$ cat src/rtl/spi_fsm.sv
// SPI slave transaction sequencer: address phase, then a read or write data phase.
// Outputs are Moore-decoded from the state register only.
module spi_fsm (
  input  logic       clk,
  input  logic       reset,
  input  logic       cs_n,
  input  logic       sclk_posedge,
  input  logic       sclk_negedge,
  input  logic       rw_bit,
  output logic [1:0] sr_mode,
  output logic       addr_we,
  output logic       dm_we,
  output logic       miso_buff_en,
  output logic       busy
);

  typedef enum logic [2:0] {
    IDLE        = 3'd0,
    GET_ADDR    = 3'd1,
    LATCH_ADDR  = 3'd2,
    READ_LOAD   = 3'd3,
    READ_SHIFT  = 3'd4,
    WRITE_GET   = 3'd5,
    WRITE_STORE = 3'd6,
    DONE        = 3'd7
  } state_t;

  localparam logic [1:0] SR_HOLD  = 2'b00;
  localparam logic [1:0] SR_LEFT  = 2'b01;
  localparam logic [1:0] SR_PLOAD = 2'b11;
  localparam logic [3:0] LAST_BIT = 4'd7;

  state_t     state_r, next_state_s;
  logic [3:0] cnt_r, cnt_nxt_s;
  logic       armed_r;

  // State, bit counter and start-arming register
  always_ff @(posedge clk) begin
    if (reset) begin
      state_r <= IDLE;
      cnt_r   <= 4'd0;
      armed_r <= 1'b0;
    end else begin
      state_r <= next_state_s;
      cnt_r   <= cnt_nxt_s;
      // a transaction may start only after cs_n has been seen high since reset
      armed_r <= cs_n ? 1'b1 : armed_r;
    end
  end

  // Next state and counter; cs_n high aborts ahead of any sclk pulse
  always_comb begin
    next_state_s = state_r;
    cnt_nxt_s    = cnt_r;
    if (state_r != IDLE && cs_n) begin
      next_state_s = IDLE;
      cnt_nxt_s    = 4'd0;
    end else begin
      case (state_r)
        IDLE: begin
          cnt_nxt_s = 4'd0;
          if (!cs_n && armed_r) begin
            next_state_s = GET_ADDR;
          end else begin
            next_state_s = IDLE;
          end
        end
        GET_ADDR, WRITE_GET: begin
          if (sclk_posedge) begin
            if (cnt_r == LAST_BIT) begin
              next_state_s = (state_r == GET_ADDR) ? LATCH_ADDR : WRITE_STORE;
              cnt_nxt_s    = 4'd0;
            end else begin
              cnt_nxt_s = cnt_r + 4'd1;
            end
          end else begin
            cnt_nxt_s = cnt_r;
          end
        end
        LATCH_ADDR: begin
          next_state_s = rw_bit ? READ_LOAD : WRITE_GET;
          cnt_nxt_s    = 4'd0;
        end
        READ_LOAD: begin
          next_state_s = READ_SHIFT;
          cnt_nxt_s    = 4'd0;
        end
        READ_SHIFT: begin
          if (sclk_negedge) begin
            if (cnt_r == LAST_BIT) begin
              next_state_s = DONE;
              cnt_nxt_s    = 4'd0;
            end else begin
              cnt_nxt_s = cnt_r + 4'd1;
            end
          end else begin
            cnt_nxt_s = cnt_r;
          end
        end
        WRITE_STORE: begin
          next_state_s = DONE;
          cnt_nxt_s    = 4'd0;
        end
        DONE: begin
          next_state_s = DONE;
          cnt_nxt_s    = 4'd0;
        end
        default: begin
          next_state_s = IDLE;
          cnt_nxt_s    = 4'd0;
        end
      endcase
    end
  end

  // Output decode from the state register
  always_comb begin
    sr_mode      = SR_HOLD;
    addr_we      = 1'b0;
    dm_we        = 1'b0;
    miso_buff_en = 1'b0;
    busy         = (state_r != IDLE);
    case (state_r)
      GET_ADDR, WRITE_GET: sr_mode = SR_LEFT;
      LATCH_ADDR:          addr_we = 1'b1;
      READ_LOAD: begin
        sr_mode      = SR_PLOAD;
        miso_buff_en = 1'b1;
      end
      READ_SHIFT: begin
        sr_mode      = SR_LEFT;
        miso_buff_en = 1'b1;
      end
      WRITE_STORE:         dm_we = 1'b1;
      default:             sr_mode = SR_HOLD;
    endcase
  end

endmodule

$ cat config.mk
export PLATFORM = ihp-sg13g2
export DESIGN_NAME = spi_fsm
export DESIGN_NICKNAME = d
export VERILOG_FILES = /design/src/rtl/spi_fsm.sv
export SDC_FILE = /design/constraint.sdc
export NUM_CORES = 1
export LEC_CHECK = 0
export BUFFER_PORTS_ARGS = -buffer_cell sg13g2_buf_2
export CAP_MARGIN = 10
export CELL_PAD_IN_SITES_DETAIL_PLACEMENT = 0
export CELL_PAD_IN_SITES_GLOBAL_PLACEMENT = 2
export CORE_AREA = 20 20 83 86
export CTS_CLUSTER_DIAMETER = 150
export DETAILED_ROUTE_END_ITERATION = 16
export DIE_AREA = 0 0 103 106
export PLACE_DENSITY_LB_ADDON = 0.25
export SKIP_CTS_REPAIR_TIMING = 1
export SYNTH_ARGS = -nofsm -noshare
export SYNTH_HDL_FRONTEND = slang
export SYNTH_SLANG_ARGS = --single-unit
$ cat constraint.sdc
create_clock -name clk -period 2 [get_ports clk]
set_input_delay 0.2 -clock clk [delete_from_list [all_inputs] [get_ports clk]]
set_output_delay 0.2 -clock clk [all_outputs]
set_load 0.01 [all_outputs]
; ---- Yosys cells after proc, flatten, opt, wreduce, memory -nomap -nowiden
; Index checks and enable logic that the tools add are counted.
[classes]
n_reduce_logical = 13
n_mux = 16
n_addsub = 1
n_eq_ne = 12
[ops]
columns = operator, n
row1 = $mux 3, 6
row2 = $pmux 3 s6, 1
row3 = $eq 3x3->1 const B, 4
row4 = $mux 4, 3
row5 = $pmux 4 s3, 1
row6 = $ne 2x2->1 const B, 4
row7 = $reduce_or 2->1, 4
row8 = $eq 3x2->1 const B, 2
row9 = $reduce_or 5->1, 1
row10 = $add 4x1->4 const B, 1
row11 = $eq 4x3->1 const B, 1
row12 = $mux 1, 4
row13 = $pmux 2 s2, 1
row14 = $reduce_and 4->1, 1
row15 = $eq 3x1->1 const B, 1
row16 = $logic_not 3->1, 1
row17 = $reduce_bool 3->1, 1
row18 = $reduce_or 3->1, 1
row19 = $logic_and 1x1->1, 2
row20 = $reduce_and 2->1, 1
row21 = $logic_not 1->1, 1
[word_totals]
output_inout_bits = 6
ff_bits = 8

; ---- Logic depth before layout (Yosys ltp)
; Gate-level depths: netlist of the first run.
[logic_depth]
ltp_word = 5
depth_mapped = 5

; ---- Worst setup path after synthesis of the first run
; Ideal clock, no wire load.
[synth_timing]
kind = register -> register
from = register cnt_r[0]
to = register state_r[0]
path_stages_with_launch = 5
setup_ns = 0.135
setup_slack_ns = 1.159
t_arrival_ns = 0.705
period_less_slack_ns = 0.841
path_cell_list = dfrbpq_1 > nand2_1 > nor3_2 > mux2_1 > nor4_2
[synth_via]
elab_chain_cells = 3
elab_cells_between_ends = 4
cone_classes = eq/ne: 3 / reduce/logical: 1
[synth_lines]
columns = element, line_no
row1 = "start, declared", 34  ; logic [3:0] cnt_r, cnt_nxt_s;
row2 = "start signal, assigned", 45  ; cnt_r <= cnt_nxt_s;
row3 = $eq 4x3->1 *, "70, 90"
row4 = $ne 2x2->1 (no line), n/a
row5 = $reduce_and 4->1 (no line) *, n/a
row6 = "end signal, assigned", 44  ; state_r <= next_state_s;
row7 = "end, declared", 33  ; state_t state_r, next_state_s;
; Mark *: on every way between the ends. The rest lies on a longest branch, timed or not.
; A chain may end at the register's enable or synchronous reset.

; ---- Worst setup path after layout of the first run
[layout_timing]
from = register state_r[1]
to = output port miso_buff_en
[layout_via]
elab_chain_cells = 3
elab_cells_between_ends = 4
cone_classes = eq/ne: 2 / mux: 1 / reduce/logical: 1
[layout_lines]
columns = element, line_no
row1 = $eq 3x3->1 / $eq 3x2->1 (equally long branches), 123  ; case (state_r)
row2 = $reduce_or 2->1 (no line) *, n/a
row3 = $mux 1 *, 123
row4 = "end, declared", 13  ; output logic miso_buff_en,
; Marked as above.

==> results of run 1 <==
## worst max-delay path, stage by stage, from the launching register on
cell	delay [ns]
dfrbpq_1	0.23
buf_1	0.15
nor2b_1	0.15
and2_1	0.12
or2_1	0.07
buf_2	0.08
## cell usage after synthesis
library cell and n:
tiehi 1, nand3_1 4, nor2b_1 4, o21ai_1 4, nand2b_2 1, or3_1 1
dfrbpq_1 8, nor3_1 3, mux2_1 3, nor2b_2 1, nor2_1 7, a22oi_1 2
nand2_1 3, a221oi_1 2, nor2_2 2, nor4_2 1, a21o_1 1, buf_16 2
nor3_2 1, nand4_1 1, inv_1 8, inv_2 1, a21oi_1 7, and2_1 2
or2_1 2
## sequential cells by signal, indices dropped and copies added (netlist names)
register,count
armed_r,1
cnt_r,4
state_r,3
## routing by layer
metal,up-vias,global-route usage (%),share of wire [%]
Metal3,4,4.806,46
Metal4,0,0,0.76
Metal2,213,7.034,53
Metal1,286,-,-
Metal5,-,0,0
## kinds of logic (layout without fill, tap and decap cells)
group,count (synthesis),after routing
compound gates,16,16
buf+inv,11,26
simple gates,33,33
other cells,1,8
mux,3,3
flops,8,8
## area by class of cell
class | instances | area, um2 | share of cell area (%)
tie | 8 | 58.06 | 4.893
multi-input combinational | 52 | 537.1 | 45.26
sequential | 8 | 391.9 | 33.03
inverter | 9 | 50.80 | 4.281
clock buffer | 3 | 27.22 | 2.294
timing repair buffer | 14 | 121.6 | 10.24
## power by group through the flow
stage	Combinational, mW	Sequential [mW]	Clock [mW]
floorplan	0.0366	0.227	0
global placement	0.0455	0.228	0
finish	0.0443	0.225	0.0651
CTS	0.0445	0.224	0.0693
global route	0.0510	0.225	0.0740
detailed placement	0.0443	0.228	0
## worst max path at each step
stage                    start            to  slack (ns)  cells past startpoint
finish              state_r[1]  miso_buff_en        0.85                      5
global route        state_r[1]  miso_buff_en        0.75                      5
CTS                 state_r[1]  miso_buff_en        0.82                      5
detailed placement  state_r[2]      cnt_r[1]        0.99                      4
global placement    state_r[2]      cnt_r[1]        0.95                      4
floorplan             cnt_r[0]    state_r[0]        1.16                      4
## through the flow
step | util, % | hold slack [ns] | cell area (um2) | worst slack (ns)
after detailed placement | 30.72 | 0.2792 | 1159 | 0.9858
after CTS | 31.44 | 0.1851 | 1187 | 0.8210
after floorplan | - | 0.2527 | 1129 | 1.160
after global routing | 31.44 | 0.1882 | 1187 | 0.7488
after global placement | 30.72 | 0.2807 | 1159 | 0.9496
final | 31.44 | 0.1914 | 1187 | 0.8479
==> results.ini, run 1 <==
[sta]
grt_setup_unrepaired=no
min_period_ns=1.152
max_slew_margin_pct=89.52
post-route-period-util_pct=57.60
slew_violations=0
setup_viol=0
tns_ns=0
fmax_ghz=0.8680
hold_viol=0
max_slew.worst_pin.slew_ns=0.2627
skew_ns=0.001835
drv_fanout=0

[status]
status=complete, no violations

[final_layout]
final_cell_mix=buf_2, inv_1, dfrbpq_1, tiehi
layout_commonest_cell=buf_2
diodes=0
syn2layout_area_growth_pct=10.10
layout.nets=102
fill_cells=268
final_cells=94
drive_gt1_share_pct=22.34

[route]
drt-pass1-iter-count=4
vias=503
wirelength_um=1974
wl_metal2_um=1049
drt_iter0_drc=81
detail-route-antenna-nets=0
wl_per_cell_um=21.00
viasPerCell=5.351
dr_wl_metal4_um=15
drcViolationCount=0
wl_metal3_um=910

[clock_network]
root_buffer=buf_2
clk_latency_ns=0.15
clockBufferDepth=2
cts.sink_count=8
clkSlewWorstSetupHoldPaths_ns=0.05
tritoncts.num_buffers=3
tritoncts=done
htreeDepth=1

[floorplan]
die-area_um2=10920
tap_cells=0
coreArea_um2=3774
ioPinCount=12
start_util_pct=28.56
rows=16
dieHeight_um=106
die_width_um=103

[power_and_ir_drop]
pwr-share-seq_pct=67.3
power_density_nw_per_um2=281.6
power_switching_mw=0.06441
p_clk_share_pct=19.5
internal_power_mw=0.2696
sw_frac_of_total_pct=19.27
p_total_mw=0.3342
vdd_drop_max_mv=1.176
combPwrFrac_pct=13.3
power.leakage_nw=162.1

[synth]
syn-instance-count=72
syn_area_um2=1078
synth_compound_area_share_pct=15.15
synth_xor_xnor_area_share_pct=0
synth_top_area_cell=dfrbpq_1
synth_comb_area_leader=simple AND/OR/NAND/NOR gates
yosys_register_bits=8
yosysTopAreaCellShare_pct=36.37
synth_warnings=1
syn_avg_cell_area_um2=14.97
yosysUniqueCellTypes=25
ys_top_cells_by_area=dfrbpq_1, buf_16, a21oi_1
yosysSeqAreaShare_pct=36.37
yosys.area_share.simple_pct=29.63
muxShareOfSynthArea_pct=5.051

[place]
place.gp.congestion=0.4930
dp.cells=91
numPortBuffers=11
dp_hpwl_um=1619

[global_routing]
grt_pass1_wl_um=3412
grt.overflow.total=0
grt_usage_pct=2.880
grt_pass1_vias=560
antenna_found_initial=0
grt_max_degree=9

[hold_path]
whs_endpoint=armed_r
hold_depth=2
min_path_type=in -> reg
min_from=reset

[setup_path]
cp-start-kind=register
critPathKind=reg -> out
r2r-end=cnt_r[1]
crit_required_ns=1.80
r2r_slack_ns=0.99
rr_startpoint=state_r[2]
cp.arrival_ns=0.95
endpoint_kind=primary output
worst-path-max-fanout=5
worstRegToRegCells=4

[flow_run]
drv_cap=0

(Power assumes the default switching activity.)
==> run 2: changes to the inputs <==
==> constraint.sdc (replaced) <==
create_clock -name clk -period 1 [get_ports clk]
set_input_delay 0.1 -clock clk [delete_from_list [all_inputs] [get_ports clk]]
set_output_delay 0.1 -clock clk [all_outputs]
set_load 0.01 [all_outputs]
==> run 2 against run 1 <==
Combinational power grew 100%. Final cell count is 4.3% higher. Routed wire length up 2.5%. Count of clock-buffer cells in the layout stayed put. Clock skew increased by 0.0017 ns. Flip-flop and latch count stayed put. Die area stayed put. Final area grew 3.4%. Clock power is 95% higher. Critical path depth did not move. Global-route usage about the same. Critical path type unchanged. Highest routed layer unchanged.
==> results.ini, run 2 (same netlist as run 1, synthesis figures left out) <==
[route]
wirelength_um=2024
wl_per_cell_um=20.65
detail-route-antenna-nets=0
drt-pass1-iter-count=4
vias=537
viasPerCell=5.480
drt_iter0_drc=27
drcViolationCount=0

[sta]
grt_setup_unrepaired=no
min_period_ns=0.9224
holdWs_ns=0.09006
fmax_ghz=1.084
drv_fanout=0
max_slew.worst_pin.slew_ns=0.2325
post-route-period-util_pct=92.24
skew_ns=0.003534
hold_viol=0
slew_violations=0
setup_slack_ns=0.07758
max_slew_margin_pct=90.73
setup_viol=0

[setup_path]
r2r_slack_ns=0.14
worstRegToRegCells=4
crit_required_ns=0.90
cp-start-kind=register
cp.arrival_ns=0.82
r2r-end=state_r[0]
rr_startpoint=cnt_r[1]
endpoint_kind=primary output
critPathKind=reg -> out
worst-path-max-fanout=8

[power_and_ir_drop]
power_density_nw_per_um2=544.7
vdd_drop_max_mv=5.385
power.leakage_nw=159.8

[global_routing]
grt_pass1_vias=569
grt.overflow.total=0
grt_usage_pct=2.919
grt_util_metal3_pct=4.378
metal4_usage_pct=0
use_metal2_pct=7.816
antenna_found_initial=0
grt_max_degree=9
grt.busiest_layer=Metal2
grt_pass1_wl_um=3434

[place]
dp_slack_ns=0.1445
dp_hpwl_um=1653
numPortBuffers=11
place.gp.congestion=0.5032

[floorplan]
rows=16
die_width_um=103
tap_cells=0
dieHeight_um=106
coreArea_um2=3774
die-area_um2=10920
ioPinCount=12
start_util_pct=28.56

[final_layout]
drive_gt1_share_pct=24.49
reg_top3=cnt_r (4), state_r (3), armed_r (1)
fin_util_pct=32.50
largest-register=cnt_r
layout.nets=106
final_cell_mix=buf_2, inv_1, tiehi, a21oi_1, nor2_1
syn2layout_area_growth_pct=13.80
diodes=0
layout_commonest_cell=buf_2
largest_reg_flops=4

[clock_network]
root_buffer=buf_2
clkSlewWorstSetupHoldPaths_ns=0.05
htreeDepth=1
tritoncts=done
cts.sink_count=8
clk_latency_ns=0.15
clockBufferDepth=2
tritoncts.num_buffers=3

[hold_path]
min_from=reset
whs_endpoint=armed_r
hold_depth=2
min_path_type=in -> reg

[flow_run]
drv_cap=0

[status]
status=complete, no violations

==> run 2: cell count changes in the layout (fill, tap and decap cells not counted) <==
cell | before | now
buf_4 | 0 | 1
dfrbpq_2 | 0 | 2
dfrbpq_1 | 8 | 6
buf_1 | 3 | 6
==> run 2: critical path, stage by stage (launching register included) <==
cell and delay [ns]:
dfrbpq_2 0.21, buf_4 0.10, nor2b_1 0.09, and2_1 0.12, or2_1 0.08, buf_2 0.08
==> run 2: power breakdown <==
part	switching [mW]	total, mW	internal, mW
combinational	0.0501	0.0893	0.0391
clock	0.0676	0.127	0.0593
sequential	0.00822	0.452	0.444
==> run 2: final cells by class <==
cell class                      instances  area [um2]
Sequential cell                         8       395.5
Multi-Input combinational cell         52       537.1
Clock buffer                            3       27.22
Timing Repair Buffer                   18       157.9
Fill cell                             274        2547
Inverter                                9       50.80
Tie cell                                8       58.06
==> run 2: per-layer routing <==
layer   wire length (um)  part of all wire (%)  vias to the layer above
Metal5                 0                     0                        -
Metal2              1088                    54                      236
Metal1                 -                     -                      295
Metal4                11                  0.54                        0
Metal3               925                    46                        6
==> run 2: per-stage QoR <==
step           instance area, um2  cells  total power, mW  TNS [ns]
6_report                     1227     98           0.6681         0
5_1_grt                      1227     98           0.7005         0
4_1_cts                      1216     98           0.6782  -0.04236
3_5_place_dp                 1188     95           0.5472         0
3_3_place_gp                 1188     95           0.5489         0
2_1_floorplan                1129     79           0.5279         0
==> run 2: how the worst max path moves through the flow <==
| stage | from | endpoint | slack [ns] | cells past startpoint |
|---|---|---|---|---|
| after floorplan | cnt_r[0] | state_r[0] | 0.16 | 4 |
| after global routing | state_r[2] | miso_buff_en | 0.01 | 5 |
| after global placement | cnt_r[1] | state_r[0] | 0.12 | 4 |
| after CTS | state_r[2] | miso_buff_en | -0.04 | 5 |
| after detailed placement | cnt_r[1] | state_r[0] | 0.14 | 4 |
| final | state_r[2] | miso_buff_en | 0.08 | 5 |
==> run 3: changes to the inputs <==
==> constraint.sdc (replaced) <==
create_clock -name clk -period 0.98 [get_ports clk]
set_input_delay 0.147 -clock clk [delete_from_list [all_inputs] [get_ports clk]]
set_output_delay 0.147 -clock clk [all_outputs]
set_load 0.01 [all_outputs]
==> run 3 against run 2 <==
Core utilization increased by 0.62 points. Via count decreased by 0.56%. Count of clock-buffer cells in the layout is the same. Largest power group unchanged. Highest routed layer unchanged.
==> results.ini, run 3 (same netlist as run 1, synthesis figures left out) <==
[status]
status=complete, no violations

[route]
wirelength_um=2071
wl_metal2_um=1082
viasPerCell=5.287
drt-pass1-iter-count=3
detail-route-antenna-nets=0
wl_per_cell_um=20.50
drt_iter0_drc=38
dr_wl_metal4_um=35
vias=534
highest_layer=Metal4
wl_metal3_um=953
drcViolationCount=0

[setup_path]
worst-path-max-fanout=3
cp-start-kind=register
endpoint_kind=register
cp.arrival_ns=0.92
critPathKind=reg -> reg
crit_required_ns=0.99

[final_layout]
layout.nets=109
drive_gt1_share_pct=26.73
reg_top3=cnt_r (4), state_r (3), armed_r (1)
syn2layout_area_growth_pct=15.99
final_cells=101
diodes=0
largest_reg_flops=4
largest-register=cnt_r
layout_commonest_cell=buf_2
fill_cells=271
finalInstanceArea_um2=1250
final_cell_mix=buf_2, inv_1, tiehi, buf_1

[sta]
max_slew_margin_pct=91.10
post-route-period-util_pct=92.32
min_period_ns=0.9047
setup_viol=0
grt_setup_unrepaired=no
skew_ns=0.0004087
holdWs_ns=0.1403
drv_fanout=0
hold_viol=0
slew_violations=0
max_slew.worst_pin.slew_ns=0.2232
fmax_ghz=1.105

[place]
dp.cells=94
place.gp.congestion=0.4897
numPortBuffers=11
placed_cell_area_um2=1181
dp_hpwl_um=1660

[clock_network]
clkSlewWorstSetupHoldPaths_ns=0.05
cts.sink_count=8
clk_latency_ns=0.15
clockBufferDepth=2
tritoncts.num_buffers=3
root_buffer=buf_2
tritoncts=done
htreeDepth=1

[floorplan]
rows=16
die_width_um=103
start_util_pct=28.56
die-area_um2=10920
coreArea_um2=3774
ioPinCount=12
dieHeight_um=106
tap_cells=0

[power_and_ir_drop]
p_total_mw=0.6835
power.leakage_nw=158.7
power_density_nw_per_um2=546.7
vdd_drop_max_mv=2.358

[global_routing]
grt_pass1_wl_um=3427
grt_usage_pct=2.957
grt_max_degree=9
antenna_found_initial=0
grt.overflow.total=0
grt_pass1_vias=562

[hold_path]
min_path_type=in -> reg

[flow_run]
drv_cap=0

run 3: cell count changes in the layout (fill, tap and decap cells not counted):
cell,previous run,this run
buf_4,1,0
nor2b_2,1,2
buf_1,6,8
dfrbpq_1,6,5
buf_2,14,16
nor2b_1,4,3
dfrbpq_2,2,3
run 3: area by class of cell:
cell class              count  area, um2  area share [%]
clock buffers               3      27.22           2.177
flip-flops and latches      8      397.4           31.79
repair buffers             21      176.0           14.08
multi-input cells          52      540.7           43.25
tie cells                   8      58.06           4.644
inverters                   9      50.80           4.064
run 3: path summary, 6_finish.rpt:
kind	from	end	slack (ns)	cells past startpoint
max	cnt_r[1]	state_r[0]	0.08	4
min	reset	armed_r	0.14	2
max reg2reg	cnt_r[1]	state_r[0]	0.08	4
min reg2reg	cnt_r[3]	cnt_r[3]	0.29	2
run 3: power breakdown:
part,total [mW],internal [mW],switching [mW]
sequential,0.462,0.454,0.00828
combinational,0.0927,0.0405,0.0522
clock,0.129,0.0605,0.0682
run 3: layer usage:
metal | vias to the layer above | track usage, %
Metal3 | 4 | 4.905
Metal5 | - | 0
Metal2 | 230 | 7.126
Metal1 | 300 | -
Metal4 | 0 | 0.1379
run 3: critical path, stage by stage (launching register included):
cell and delay (ns):
dfrbpq_1 0.19, nand2_1 0.10, nor3_2 0.13, mux2_1 0.20, nor4_2 0.14
run 3: through the flow:
| stage | util [%] | worst slack (ns) | setup TNS [ns] |
|---|---|---|---|
| 4_1_cts | 32.02 | -0.02725 | -0.02725 |
| 3_5_place_dp | 31.30 | 0.07889 | 0 |
| 3_3_place_gp | 31.30 | 0.05974 | 0 |
| 6_report | 33.13 | 0.07525 | 0 |
| 5_1_grt | 33.13 | 0.001613 | 0 |
| 2_1_floorplan | - | 0.1395 | 0 |
